--- src/rtl/uart_tx_frame_serializer.sv ---
// UART transmit frame serializer.
// Takes one parallel word through a valid/ready handshake and shifts it out
// as start bit, data bits LSB first, an optional parity bit and stop bits.
// Each bit lasts max(prescale,1) clock cycles, timed by an internal counter.
module uart_tx_frame_serializer #(
  parameter int DATA_WIDTH     = 8,
  parameter int PRESCALE_WIDTH = 16,
  parameter int STOP_BITS      = 1
) (
  input  logic                      clk,
  input  logic                      reset,
  input  logic                      tx_valid,
  input  logic [DATA_WIDTH-1:0]     tx_data,
  output logic                      tx_ready,
  input  logic                      parity_enable,
  input  logic                      parity_type,
  input  logic [PRESCALE_WIDTH-1:0] prescale,
  output logic                      serial_out,
  output logic                      busy,
  output logic                      tx_done
);

  localparam int IDX_W = $clog2(DATA_WIDTH);
  localparam logic [IDX_W-1:0] LAST_IDX = IDX_W'(DATA_WIDTH - 1);
  localparam logic LAST_STOP = 1'(STOP_BITS - 1);

  typedef enum logic [2:0] {
    IDLE,
    START,
    DATA,
    PARITY,
    STOP
  } txState_t;

  txState_t                  r_state;
  logic [PRESCALE_WIDTH-1:0] r_baudCnt;
  logic [PRESCALE_WIDTH-1:0] r_baudMax;
  logic [IDX_W-1:0]          r_bitIdx;
  logic                      r_stopCnt;
  logic [DATA_WIDTH-1:0]     r_shift;
  logic                      r_parEn;
  logic                      r_parBit;
  logic                      r_serialOut;
  logic                      r_txDone;

  txState_t                  w_nextState;
  logic [PRESCALE_WIDTH-1:0] w_nextBaud;
  logic [IDX_W-1:0]          w_nextIdx;
  logic                      w_nextStop;
  logic [DATA_WIDTH-1:0]     w_nextShift;
  logic                      w_nextSerial;
  logic                      w_nextDone;
  logic                      w_accept;
  logic                      w_baudLast;
  logic [PRESCALE_WIDTH-1:0] w_prescaleMax;

  // A prescale of zero behaves like one, so the terminal count is clamped at zero.
  assign w_prescaleMax = (prescale == '0) ? '0 : prescale - PRESCALE_WIDTH'(1);
  assign w_baudLast    = (r_baudCnt == r_baudMax);
  assign w_accept      = (r_state == IDLE) && tx_valid;

  assign tx_ready   = (r_state == IDLE);
  assign busy       = (r_state != IDLE);
  assign serial_out = r_serialOut;
  assign tx_done    = r_txDone;

  // State, counters and the registered line level advance together each clock.
  always_ff @(posedge clk or negedge reset) begin
    if (!reset) begin
      r_state     <= IDLE;
      r_baudCnt   <= '0;
      r_bitIdx    <= '0;
      r_stopCnt   <= 1'b0;
      r_shift     <= '0;
      r_serialOut <= 1'b1;
      r_txDone    <= 1'b0;
    end else begin
      r_state     <= w_nextState;
      r_baudCnt   <= w_nextBaud;
      r_bitIdx    <= w_nextIdx;
      r_stopCnt   <= w_nextStop;
      r_shift     <= w_nextShift;
      r_serialOut <= w_nextSerial;
      r_txDone    <= w_nextDone;
    end
  end

  // Frame options are captured at acceptance so mid-frame input changes are harmless.
  always_ff @(posedge clk or negedge reset) begin
    if (!reset) begin
      r_baudMax <= '0;
      r_parEn   <= 1'b0;
      r_parBit  <= 1'b0;
    end else if (w_accept) begin
      r_baudMax <= w_prescaleMax;
      r_parEn   <= parity_enable;
      r_parBit  <= parity_type ? ~^tx_data : ^tx_data;
    end
  end

  // Next-state logic also decides the level the line takes after this edge.
  always_comb begin
    w_nextState  = r_state;
    w_nextBaud   = r_baudCnt;
    w_nextIdx    = r_bitIdx;
    w_nextStop   = r_stopCnt;
    w_nextShift  = r_shift;
    w_nextSerial = 1'b1;
    w_nextDone   = 1'b0;
    unique case (r_state)
      IDLE: begin
        if (w_accept) begin
          w_nextState  = START;
          w_nextBaud   = '0;
          w_nextShift  = tx_data;
          w_nextSerial = 1'b0;
        end
      end
      START: begin
        w_nextSerial = 1'b0;
        if (w_baudLast) begin
          w_nextState  = DATA;
          w_nextBaud   = '0;
          w_nextIdx    = '0;
          w_nextSerial = r_shift[0];
        end else begin
          w_nextBaud = r_baudCnt + PRESCALE_WIDTH'(1);
        end
      end
      DATA: begin
        w_nextSerial = r_shift[0];
        if (w_baudLast) begin
          w_nextBaud = '0;
          if (r_bitIdx == LAST_IDX) begin
            if (r_parEn) begin
              w_nextState  = PARITY;
              w_nextSerial = r_parBit;
            end else begin
              w_nextState  = STOP;
              w_nextStop   = 1'b0;
              w_nextSerial = 1'b1;
            end
          end else begin
            w_nextIdx    = r_bitIdx + IDX_W'(1);
            w_nextShift  = r_shift >> 1;
            w_nextSerial = r_shift[1];
          end
        end else begin
          w_nextBaud = r_baudCnt + PRESCALE_WIDTH'(1);
        end
      end
      PARITY: begin
        w_nextSerial = r_parBit;
        if (w_baudLast) begin
          w_nextState  = STOP;
          w_nextBaud   = '0;
          w_nextStop   = 1'b0;
          w_nextSerial = 1'b1;
        end else begin
          w_nextBaud = r_baudCnt + PRESCALE_WIDTH'(1);
        end
      end
      STOP: begin
        w_nextSerial = 1'b1;
        if (w_baudLast) begin
          w_nextBaud = '0;
          if (r_stopCnt == LAST_STOP) begin
            w_nextState = IDLE;
            w_nextDone  = 1'b1;
          end else begin
            w_nextStop = r_stopCnt + 1'b1;
          end
        end else begin
          w_nextBaud = r_baudCnt + PRESCALE_WIDTH'(1);
        end
      end
      default: begin
        w_nextState = IDLE;
      end
    endcase
  end

endmodule

--- config.mk ---
export PLATFORM = ihp-sg13g2
export DESIGN_NAME = uart_tx_frame_serializer
export DESIGN_NICKNAME = d
export VERILOG_FILES = /design/src/rtl/uart_tx_frame_serializer.sv
export SDC_FILE = /design/constraint.sdc
export NUM_CORES = 1
export LEC_CHECK = 0
export BUFFER_PORTS_ARGS = -buffer_cell sg13g2_buf_2
export CAP_MARGIN = 0
export CORE_MARGIN = 30
export CORE_UTILIZATION = 38
export CTS_CLUSTER_DIAMETER = 200
export CTS_CLUSTER_SIZE = 5
export DETAILED_ROUTE_END_ITERATION = 6
export RECOVER_POWER = 25
export SYNTH_ARGS = -nofsm -noshare
export SYNTH_HDL_FRONTEND = slang
export SYNTH_SLANG_ARGS = --single-unit
--- constraint.sdc ---
create_clock -name clk -period 2.45 [get_ports clk]
set_input_delay 0.6125 -clock clk [delete_from_list [all_inputs] [get_ports clk]]
set_output_delay 0.6125 -clock clk [all_outputs]
set_load 0.02 [all_outputs]
# Word level (Yosys, flattened, before mapping)
# Index checks and enable logic that the tools add are counted.
[classes]
addsub = 4
n_eq_ne = 15
n_mux = 39
reduce_logical = 16
[ops]
columns = ["cell", "count"]
rows = [
  ["two-way mux 16 bit", 3],
  ["two-way mux 3 bit", 11],
  ["case mux 16 bit (2 select lines)", 1],
  ["two-way mux 8 bit", 3],
  ["adder 16 x 1 -> 16 bit (second input constant)", 1],
  ["== test 16 bit", 1],
  ["logical NOT 16 bit", 1],
  ["two-way mux 1 bit", 16],
  ["!= test 2 bit (second input constant)", 8],
  ["case mux 8 bit (2 select lines)", 1],
  ["subtractor 16 x 1 -> 16 bit (second input constant)", 1],
  ["case mux 3 bit (5 select lines)", 1],
  ["AND reduction 4 bit", 2],
  ["XNOR reduction 8 bit", 1],
  ["XOR reduction 8 bit", 1],
  ["AND reduction 7 bit", 1],
  ["== test 3 x 2 -> 1 bit (second input constant)", 2],
  ["== test 3 bit (second input constant)", 2],
  ["case mux 3 bit (2 select lines)", 1],
  ["AND reduction 6 bit", 1],
  ["nonzero test 2 bit", 3],
  ["nonzero test 3 bit", 2],
  ["case mux 1 bit (4 select lines)", 1],
  ["OR reduction 4 bit", 1],
  ["8 further kinds", 8],
]
[totals]
register_bits = 51
inputBits = 29
out_inout_bits = 4
wordCells = 84

# Logic depth before layout (Yosys ltp)
# Gate-level depths: netlist of run 1.
[depth]
depth_word = 4
mapped_depth = 8
depth_no_buf = 5

# Worst setup path before layout of run 1
# OpenSTA, ideal clock, no wires.
[synth_path]
kind = "in2reg"
start = "input port prescale[0]"
end = "register r_baudMax[12]"
setup_ps = 129
arrival_time_ps = 1418
t_required_ps = 2321
slack_ps = 902
stages = 7
n_path_buf = 2
cell_sequence = "or4_1 -> buf_1 -> nor2_1 -> and4_1 -> buf_1 -> or2_1 -> a21oi_1"
[synth_between]
elab_chain_cells = 2
word_cells_on_any_way = 3
cone_classes = "add/sub (1); mux (1); reduce/logical (1)"
[synth_rtl]
columns = ["item", "line", "text"]
rows = [
  ["start, declared", "17", "input logic [PRESCALE_WIDTH-1:0] prescale,"],
  ["subtractor 16 x 1 -> 16 bit / logical NOT 16 bit (equally long branches)", "58", "assign w_prescaleMax = (prescale == '0) ? '0 : prescale - PRESCALE_WIDTH'(1);"],
  ["two-way mux 16 bit *", "58", ""],
  ["end signal, assigned", "95", "r_baudMax <= w_prescaleMax;"],
  ["end, declared", "37", "logic [PRESCALE_WIDTH-1:0] r_baudMax;"],
]
# Mark *: on every way between the ends. The rest lies on a longest branch, timed or not.
# A chain may end at the register's enable or synchronous reset.

# Worst setup path after layout of run 1
[layout_path]
start = "register r_baudCnt[14]"
end = "register r_baudCnt[14]"
[layout_between]
elab_chain_cells = 3
word_cells_on_any_way = 4
cone_classes = "add/sub (1); eq/ne (1); mux (2)"
[layout_rtl]
columns = ["item", "line", "text"]
rows = [
  ["start, declared", "36", "logic [PRESCALE_WIDTH-1:0] r_baudCnt;"],
  ["start signal, assigned", "79", "r_baudCnt <= w_nextBaud;"],
  ["adder 16 x 1 -> 16 bit / == test 16 bit (equally long branches)", "--", ""],
  ["two-way mux 16 bit *", "--", ""],
  ["case mux 16 bit (2 select lines) *", "110", "unique case (r_state)"],
]
# Marked as above.

==> run summary, run 1 <==
The run finished with clean final reports. Final hold analysis gives a worst-case slack of around 0.3 ns. The worst path needs around 1.7 ns of the cycle, external delays included. The post-cts repair resize count is 0.

The worst setup path endpoint is r_baudCnt[14]$_DFFE_PN0P_. The average footprint of a synthesized cell is 16.01 sq um. For this run, the number of Yosys warnings is 1. Port buffering added 32 buffers. The initialized floorplan defines 31 standard-cell rows. The max-slew violation count came out at 0. During tapcell insertion the tool placed 0 well taps. The via count of the first global-routing pass was 2499.

The number of antenna violations at the first check in global routing came out at 0. The final-report hold violation count is 0. The die outline width came out at 178.3 microns. The net count of the finished layout is ~410. The total negative setup slack came out at 0 ns. The number of buffers inserted by post-CTS setup repair came out at 0. Dividing the detail-routed via count by the number of cells gives approximately 6.2. The area added between synthesis and finish is 9.386%.

Among cell families on the critical path, the largest total delay comes from simple AND/OR/NAND/NOR gates. The overall die height came out at 178.3 microns. The number of cells on the worst reg-to-reg path is 6. The max-fanout violation count was 0. In this run the static leakage power is between 500 and 600 nW. The setup skew after layout is 0.006628 ns. The maximum fanout encountered on the critical timing path came out at 7. In this run the worst setup path begins at r_baudCnt[14]$_DFFE_PN0P_.

The reported max-cap violation count came out at 0. For this run, the detailed router's first-pass iteration total came to 4. Detailed placement ended at an HPWL of 7450 microns. The DRC marker count from the first detailed-route iteration is between 100 and 150.

The effective utilization at floorplan came out at 0.3858. The stage delay of the slowest cell on the critical path is 0.39 ns. Clock latency on the worst-skew pair, taken at its later pin, is 0.23 ns. The number of buffers created by CTS came out at 9.

The CTS tree is done. The most frequent standard cell in the layout excluding fill and tap cells is dfrbpq_1. Counting every net in the synthesized netlist gives 361. The endpoint of the lowest-slack register-to-register path is r_baudCnt[14]$_DFFE_PN0P_. Entering global routing, the biggest net connects 9 pins. The maximum vdd drop came out at 2110 uV.

Setup repair after global routing left no endpoint under its margin. The clock transition time at the flip-flop clock pins of the worst setup and hold paths came out at 0.05 ns. The required time of the critical path is 2.57 ns.

Of the cells placed in the final design, the portion with a size suffix greater than 1 is 0.1244. After detailed routing, the average wire length per cell comes to ~24 microns. The worst slew margin relative to its limit came out at 0.8448. Walking the worst path, the cells encountered are xor2_1 -> nor4_2 -> nand4_1 -> o21ai_1 -> buf_1 -> nor2_1. The top-level port count came out at 33. The setup path with the least slack is of type flip-flop to flip-flop. The routability-driven placement congestion ratio is 0.5024. The remaining routing DRC violations came out at 0. The final count of negative-setup-slack endpoints came out at 0. The maximum number of buffers from clock root to sink came out at 2. Of the available clock period, the critical path in the final layout requires 0.7003. The floorplan step defined a die boundary enclosing 0.03178 sq mm. The startpoint identified for the worst hold timing path is r_baudMax[3]$_DFFE_PN0P_. Counting flops and latches in the post-synthesis netlist gives 50. The H-tree was split into 3 levels. The count of vias placed by the detailed router came out at 2397. The top cell types in the final layout, fill and taps aside, are dfrbpq_1, nor2_1, buf_2. STA classifies the critical path startpoint as a flip-flop. The total inserted antenna cells came out at 0. After synthesis, the netlist uses 26 different library cells. The measured slew at the worst slew-check pin came out at 0.3892 ns. The maximum frequency from static timing analysis came out at 0.5829 GHz. The total of fill cells in the finished design is slightly below 900. Summed over all layers, the global routing overflow is 0.

The first global-routing pass estimated 15410 microns of wire. The total area inside the core boundary comes to 0.01378 sq mm. The global-route usage over all layers came out at 0.04187. The combined buffer and inverter count along the critical path is 1. The worst setup path is captured at a flip-flop. The cell sitting at the root of the clock tree is a buf_4. The number of standard cells after synthesis came out at 332. The standard cell with the maximum stage delay on the critical path is nand4_1.

The number of sinks driven by the clock tree is 50. The setup check on the worst reg-to-reg path leaves a slack of approximately 0.73 ns. The hold buffer count at CTS is 0. The wire length reported by the detailed router is 9453 microns.

In this run the cell area of the synthesized design comes to about 0.0053 sq mm. The critical path crosses 6 cells after its start point. The worst flop-to-flop path startpoint is r_baudCnt[14]$_DFFE_PN0P_. The power density normalized to cell area is between 200 and 250 mW/mm^2. The tightest min-delay check is of the flip-flop to flip-flop type. Of the synthesized area, sequential elements account for 0.4608. The data arrival at the endpoint of the critical path is 1.83 ns. The count of antenna-violating nets left after detailed routing is 0.
-- per-layer routing --
layer | global-route usage | part of all wire | vias to the layer above | routed length, microns
Metal5 | 0 | 0 | - | 0
Metal3 | 0.06409 | 0.43 | 27 | 4101
Metal2 | 0.1082 | 0.56 | 1082 | 5250
Metal4 | 0 | 0.011 | 0 | 101
Metal1 | - | - | 1288 | -
-- worst register-to-register path: cells and delay by family, from the launching register on --
| family | cells | stage delay, ns |
|---|---|---|
| AND/OR/NAND/NOR | 3 | 0.66 |
| XOR/XNOR | 1 | 0.13 |
| AO/OA/AOI/OAI | 1 | 0.38 |
| flip-flops | 1 | 0.21 |
| buffers and inverters | 1 | 0.22 |
-- Yosys cell counts --
| cell | count | area (sq um) |
|---|---|---|
| a21oi_1 | 10 | 90.72 |
| a221oi_1 | 2 | 29.03 |
| a22oi_1 | 4 | 43.39 |
| and2_1 | 5 | 45.36 |
| and3_1 | 5 | 63.50 |
| and4_1 | 6 | 87.09 |
| buf_1 | 15 | 108.9 |
| buf_2 | 2 | 18.14 |
| dfrbpq_1 | 50 | 2449 |
| inv_1 | 19 | 103.4 |
| mux2_1 | 6 | 108.9 |
| nand2_1 | 27 | 196.0 |
| nand2b_1 | 5 | 45.36 |
| nand3_1 | 6 | 54.43 |
| nand4_1 | 7 | 76.20 |
| nor2_1 | 34 | 246.8 |
| nor2b_1 | 4 | 36.29 |
| nor3_1 | 25 | 226.8 |
| nor3_2 | 2 | 32.66 |
| nor4_1 | 15 | 163.3 |
| nor4_2 | 6 | 130.6 |
| o21ai_1 | 24 | 217.7 |
| or2_1 | 5 | 45.36 |
| or4_1 | 3 | 43.55 |
| xnor2_1 | 21 | 304.8 |
| xor2_1 | 24 | 348.4 |
-- final cells by class --
cell class | instances | area (sq um) | share of cell area
Clock buffer | 9 | 130.6 | 0.02246
Clock inverter | 6 | 32.66 | 0.005616
Inverter | 19 | 103.4 | 0.01778
Multi-Input combinational cell | 246 | 2636 | 0.4534
Sequential cell | 50 | 2449 | 0.4212
Timing Repair Buffer | 56 | 462.7 | 0.07956
-- registers in the layout, indices dropped and copies added (netlist names) --
name / count
r_baudCnt: 16
r_baudMax: 16
r_shift: 8
r_bitIdx: 3
r_state: 3
r_parBit: 1
r_parEn: 1
serial_out: 1
tx_done: 1
-- report_power, final --
group          internal [mW]  switching [mW]
Clock                  0.143           0.181
Combinational         0.0270          0.0323
Sequential              1.06               0
-- metrics by stage --
step / cell area [sq um] / setup WS, ns / std cells / total power, mW / utilization
finish: 5815 / 0.7344 / 386 / 1.447 / 0.4220
global route: 5815 / 0.5617 / 386 / 1.492 / 0.4220
floorplan: 5316 / 0.9023 / 332 / 1.102 / -
CTS: 5817 / 0.7121 / 386 / 1.458 / 0.4221
detailed placement: 5654 / 0.6917 / 371 / 1.139 / 0.4103
global placement: 5654 / 0.6994 / 371 / 1.137 / 0.4103
-- worst min-delay path by stage --
stage	slack, ns	depth (start not counted)	end
3_3_place_gp	0.29	2	r_baudMax[15]$_DFFE_PN0P_
6_report	0.30	2	r_baudMax[3]$_DFFE_PN0P_
2_1_floorplan	0.27	2	r_baudMax[15]$_DFFE_PN0P_
3_5_place_dp	0.29	2	r_baudMax[3]$_DFFE_PN0P_
5_1_grt	0.32	2	r_baudMax[1]$_DFFE_PN0P_
4_1_cts	0.30	2	r_baudMax[3]$_DFFE_PN0P_
-- cell families after synthesis --
family	count (synthesis)	share of synthesized area
AND/OR/NAND/NOR	155	0.2809
XOR/XNOR	45	0.1229
multiplexers	6	0.02048
flip-flops	50	0.4608
buffers and inverters	36	0.04335
AO/OA/AOI/OAI	40	0.07165
No activity file was read; power rests on OpenSTA's default activity.
==> run 2, diff against run 1 <==
Clock period 2.45 ns to 1.5 ns, I/O delays scaled along.
==> run summary, run 2 (synthesized netlist as in run 1, its figures left out) <==
The clock tree root buffer cell is buf_4. The leftover overflow at the end of global routing came out at 0. Buffers inserted during clock tree synthesis total 9.

The analysis attributes to cell leakage a power of 505.7 nW. In this run the standard cell core region covers 0.01378 sq mm. The number of antenna violations at the first check in global routing came out at 0. The max-slew violation count came out at 0.

The required time of the critical path is 1.61 ns. The post-layout minimum cycle time is 1.377 ns. The data arrival at the endpoint of the critical path came out at 1.49 ns. The cell count after placement came out at 389. The proportion of layout cells with a drive suffix above 1 is 0.1327.

During tapcell insertion the tool placed 0 well taps. The max-fanout violation count came out at 0. The worst slew margin relative to its limit came out at 0.8818.

The maximum level of the CTS H-tree came out at 3. The final count of negative-setup-slack endpoints is 0. The initial utilization of the core area, before any placement, comes to 0.3858. For flop-to-flop paths, the worst setup slack is 0.12 ns. Along the worst path, the maximum fanout reaches 4. The maximum vdd drop came out at 3137 uV. The clock transition time at the flip-flop clock pins of the worst setup and hold paths is around 0.05 ns. Buffers inserted to repair hold after CTS numbered 0. The worst-case setup margin in the final layout came out at roughly 0.12 ns. Counting along the longest clock path gives a buffer depth of 2. By startpoint and endpoint, the worst setup path is classified as flip-flop to flip-flop. The count of vias placed by the detailed router came out at about 2500. The die outline width came out at 178.3 microns.

The pin count of the biggest net entering global routing came out at 9. The library cells used most frequently in the layout, excluding fill and tap cells, are dfrbpq_1, buf_1, buf_2. The remaining routing DRC violations is 0. The worst setup path is launched from a flip-flop. The reported max-cap violation count came out at 0. The post-route total power is around 2.4 mW. The flow ran to the end, and the final reports show no timing, DRC or antenna violations. The final-report hold violation count is 0. STA classifies the critical path endpoint as a flip-flop. The power density normalized to cell area is a little under 400 mW/mm^2. The total inserted antenna cells came out at 0. The area added between synthesis and finish is 12.73%. The final routed wire length divided by cell count is 23.43 microns.

The floorplan has 31 rows. The top-level port count is 33. The detailed placer's ending HPWL came out at 7723 microns. The count of antenna-violating nets left after detailed routing is 0. The largest registers in the layout are r_baudCnt x16, r_baudMax x16, r_shift x8. Routability-driven placement finished with a final weighted congestion of slightly above 0.5. The via count of the first global-routing pass is roughly 2500.

The wire length of the first global-routing pass is 15320 microns. Wires add up to 9534 microns. Timing analysis after detailed placement gives a worst setup slack of about 0.042 ns. The floorplan step defined a die boundary enclosing 0.03178 sq mm. Across every metal layer, demand over resource in global routing totals 0.04199. The total negative setup slack is 0 ns. The total non-filler cell area in the finished layout is about 0.0060 sq mm. Dividing the final minimum period by the clock period gives 0.9179.

The path class of the tightest hold or removal check is flip-flop to flip-flop. In the routed layout, each cell is associated on average with a via count of 6.022. TritonCTS built the clock tree. The total of fill cells in the finished design came out at around 860. For the final database, setup skew stands at between 0.006 and 0.007 ns.

Clock latency on the worst-skew pair, taken at its later pin, is 0.23 ns. Setup repair after global routing left no endpoint under its margin. The library cell used most frequently in the layout, excluding fill and tap cells, is dfrbpq_1. Based on the critical path, the design can be clocked at up to 0.7263 GHz. The measured slew at the worst slew-check pin came out at between 0.2 and 0.3 ns. After the last flow step, the layout net total stands at around 430. The placed standard-cell area is a little under 0.006 sq mm. The number of sinks driven by the clock tree is 50. The final standard cell count with taps included and fillers excluded is around 400. For this run, the detailed router's first-pass iteration total came to 4. The quantity of I/O buffers inserted on ports came out at 32.

The DRC marker count from the first detailed-route iteration came out at 108. From bottom edge to top edge, the die measures about 180 microns.
-- run 2: changes by cell type in the layout (fill, tap and decap cells not counted), sizes merged --
| cell | previous run | this run |
|---|---|---|
| buf | 65 | 86 |
-- run 2: worst paths after layout --
| kind | startpoint | end | cells after the start |
|---|---|---|---|
| min in group asynchronous | reset | r_shift[7]$_DFFE_PN0P_ | 1 |
| hold / removal | r_baudMax[2]$_DFFE_PN0P_ | r_baudMax[2]$_DFFE_PN0P_ | 2 |
| setup / recovery | r_baudCnt[13]$_DFFE_PN0P_ | r_baudCnt[3]$_DFFE_PN0P_ | 7 |
| setup reg to reg | r_baudCnt[13]$_DFFE_PN0P_ | r_baudCnt[3]$_DFFE_PN0P_ | 7 |
| hold reg to reg | r_baudMax[2]$_DFFE_PN0P_ | r_baudMax[2]$_DFFE_PN0P_ | 2 |
| max in group asynchronous | reset | r_baudCnt[12]$_DFFE_PN0P_ | 3 |
-- run 2: final cells by class --
| class | count | area (sq um) | share of cell area |
|---|---|---|---|
| timing repair buffer | 77 | 640.5 | 0.1069 |
| inverter | 19 | 103.4 | 0.01726 |
| multi-input combinational | 246 | 2636 | 0.4399 |
| clock inverter | 6 | 32.66 | 0.005450 |
| clock buffer | 9 | 130.6 | 0.02180 |
| sequential | 50 | 2449 | 0.4087 |
-- run 2: timing repair --
action | in CTS | in global routing
setup buffers | 0 | 3
resized for setup | 0 | 1
setup endpoints to repair | 0 | 9
-- run 2: critical path: stages (launching register included) --
cell and delay [ns]:
dfrbpq_1 0.22, xor2_1 0.14, nor4_2 0.18, nand4_1 0.18, buf_1 0.11, o21ai_1 0.23, buf_2 0.16, nor2_1 0.05
-- run 2: power by group --
group	internal (mW)	switching [mW]
clock network	0.233	0.288
registers	1.74	0
logic	0.0447	0.0537
-- run 2: per-stage QoR --
step	util	hold WS, ns
2_1_floorplan	-	0.2699
3_3_place_gp	0.4219	0.2863
3_5_place_dp	0.4219	0.2874
4_1_cts	0.4337	0.3015
5_1_grt	0.4349	0.3085
6_report	0.4349	0.3012
-- run 2: routing by layer --
layer / up-vias / GRT usage / wire, microns
Metal1: 1333 / - / -
Metal2: 1092 / 0.1054 / 5281
Metal4: 0 / 0 / 86
Metal5: - / 0 / 0
Metal3: 26 / 0.06674 / 4166
==> run 3, diff against run 2 <==
--- a/config.mk
+++ b/config.mk
@@ -14,4 +14,5 @@
 export DETAILED_ROUTE_END_ITERATION = 6
 export RECOVER_POWER = 25
+export SKIP_LAST_GASP = 1
 export SYNTH_ARGS = -nofsm -noshare
 export SYNTH_HDL_FRONTEND = slang
==> constraint.sdc (replaced) <==
create_clock -name clk -period 1.5 [get_ports clk]
set_input_delay 0.15 -clock clk [delete_from_list [all_inputs] [get_ports clk]]
set_output_delay 0.15 -clock clk [all_outputs]
set_load 0.02 [all_outputs]
==> run summary, run 3 (synthesized netlist as in run 1, its figures left out) <==
The top-level port count is 33. The number of antenna violations at the first check in global routing is 0. The measured slew at the worst slew-check pin is approximately 0.37 ns. The tap cell instance count came out at 0.

The library cells used most frequently in the layout, excluding fill and tap cells, are dfrbpq_1, nor2_1, buf_2. The worst setup path is of the flip-flop to flip-flop kind. The worst hold path class is input port to flip-flop. The via density per instance is 6.231. The worst setup path is launched from a flip-flop.

The final count of negative-setup-slack endpoints came out at 0. Setup repair after global routing left no endpoint under its margin. Measured against its own limit, the worst slew margin works out to 0.8534.

The wire length of the first global-routing pass is about 16000 microns. The HPWL after detailed placement is 7758 microns. The maximum frequency from static timing analysis came out at 0.7003 GHz. The row count came out at 31. The flow ran to the end, and the final reports show no timing, DRC or antenna violations. The standard cell with the maximum stage delay on the critical path is dfrbpq_1. In this run the register-to-register setup slack is 0.07 ns.

The number of nets in the finished design came out at 419. For this configuration, the core starts out at a cell density of 0.3858. The clock latency at the later pin of the worst-skew pair came out at approximately 0.24 ns. The quantity of I/O buffers inserted on ports is 32. Entering global routing, the biggest net connects 9 pins. The clock tree root buffer cell is buf_4. The data arrival at the endpoint of the critical path came out at 1.54 ns. The final-report hold violation count came out at 0. The die covers 0.03178 sq mm.

The total inserted antenna cells came out at 0. The combinational share of power is 0.041. The DRC marker count from the first detailed-route iteration is roughly 120. The max-fanout violation count is 0.

The switching power total is approximately 0.36 mW. In the final layout, the registers with the most flip-flops are r_baudCnt x16, r_baudMax x16, r_shift x8. After global routing the overflow that remains totals 0. The remaining routing DRC violations came out at 0. Clock skew on the completed layout was measured at 0.005817 ns. The global-route usage over all layers came out at 0.04293.

The die is between 150 and 200 microns tall. The maximum level of the CTS H-tree is 3. The count of vias placed by the detailed router came out at around 2500. The total negative setup slack is 0 ns. The post-layout minimum cycle time came out at roughly 1.4 ns. The number of sinks driven by the clock tree is 50.

The number of buffers created by CTS came out at 9. The most frequent standard cell in the layout excluding fill and tap cells is dfrbpq_1. The maximum vdd drop came out at about 4000 uV. The final routed wire length divided by cell count is 24.97 microns. The cell internal power dissipation came out at 2.015 mW.

In the final layout, the share of cells above drive strength 1 is 0.1345. The maximum number of buffers from clock root to sink came out at 2. The maximum fanout encountered on the critical timing path is 7.

The worst slack on hold paths is 0.09299 ns. The iteration count of the initial detailed-routing pass is 4. In this run the remaining antenna-violating nets after routing total 0. The die outline width is between 150 and 200 microns.

Of the total power, the clock network draws 0.226. The area added between synthesis and finish is 11.19%. The clock transition time at the flip-flop clock pins of the worst setup and hold paths came out at 0.05 ns. The total area inside the core boundary comes to 0.01378 sq mm. In this run the static leakage power is 512.6 nW. The reported max-cap violation count is 0. Routability-driven placement finished with a final weighted congestion of 0.5019. The power density normalized to cell area is ~400 mW/mm^2.

The type of destination of the critical path is a flip-flop. The via count of the first global-routing pass is 2488. The share of total power dissipated in sequential elements is 0.733. The max-slew violation count is 0. For this run, the slowest stage of the critical path takes ~0.23 ns. TritonCTS built the clock tree. The required time of the critical path came out at 1.62 ns. For this block, the routed nets add up to about 10000 microns of wire. Dividing the final minimum period by the clock period gives 0.9519.

Traced cell by cell, the critical path runs through xor2_1 -> nor4_2 -> nand4_1 -> buf_2 -> buf_2 -> nor4_1 -> nor4_1. Of the total power, the share spent switching nets is 0.1502.
[run 3: cell count changes in the layout (fill, tap and decap cells not counted), sizes merged]
cell / delta
buf: -13
[run 3: layout make-up]
type,instances,area (sq um)
timing repair buffer,64,558.8
clock buffer,9,130.6
clock inverter,6,32.66
inverter,19,103.4
fill,857,7869
sequential,50,2449
multi-input combinational,246,2636
[run 3: worst max-delay path, delay by kind of cell (launching register included)]
family                 cells  cell delay [ns]
XOR/XNOR                   1             0.14
buffers and inverters      2             0.29
flip-flops                 1             0.23
AND/OR/NAND/NOR            4             0.65
[run 3: per-stage QoR]
step | std cells | utilization | worst slack [ns] | total power, mW | cell area (sq um)
after floorplan | 332 | - | 0.2765 | 1.800 | 5316
after global placement | 378 | 0.4171 | 0.1639 | 1.860 | 5748
after detailed placement | 378 | 0.4171 | 0.1007 | 1.862 | 5748
after CTS | 393 | 0.4290 | 0.07011 | 2.389 | 5911
after global routing | 394 | 0.4290 | 0.0007265 | 2.436 | 5911
final | 394 | 0.4290 | 0.07213 | 2.372 | 5911
[run 3: power by group through the flow]
stage                     clock (mW)  combinational, mW  sequential [mW]
after CTS                      0.552              0.101             1.74
after detailed placement           0              0.100             1.76
after floorplan                    0             0.0366             1.76
final                          0.536             0.0984             1.74
after global placement             0             0.0978             1.76
after global routing           0.592              0.110             1.73
[run 3: repair_timing]
item | 4_1_cts | 5_1_grt
hold buffers | 0 | 0
setup buffers | 0 | 1
endpoints found under the setup margin | 0 | 2
resized for setup | 0 | 0
[run 3: path summary, 6_finish.rpt]
path | to | cells after the start | from
worst max-delay path | r_shift[4]$_DFFE_PN0P_ | 7 | r_baudCnt[4]$_DFFE_PN0P_
worst min-delay path | r_baudMax[0]$_DFFE_PN0P_ | 2 | prescale[0]
worst max register to register | r_shift[4]$_DFFE_PN0P_ | 7 | r_baudCnt[4]$_DFFE_PN0P_
worst min register to register | r_baudMax[2]$_DFFE_PN0P_ | 2 | r_baudMax[2]$_DFFE_PN0P_
max in group asynchronous | tx_done$_DFF_PN0_ | 3 | reset
min in group asynchronous | r_baudCnt[1]$_DFFE_PN0P_ | 1 | reset
[run 3: per-layer routing]
metal,vias up,wire [microns],track usage
Metal1,1302,-,-
Metal2,1116,5299,0.1102
Metal3,37,4356,0.06630
Metal4,0,182,0
Metal5,-,0,0
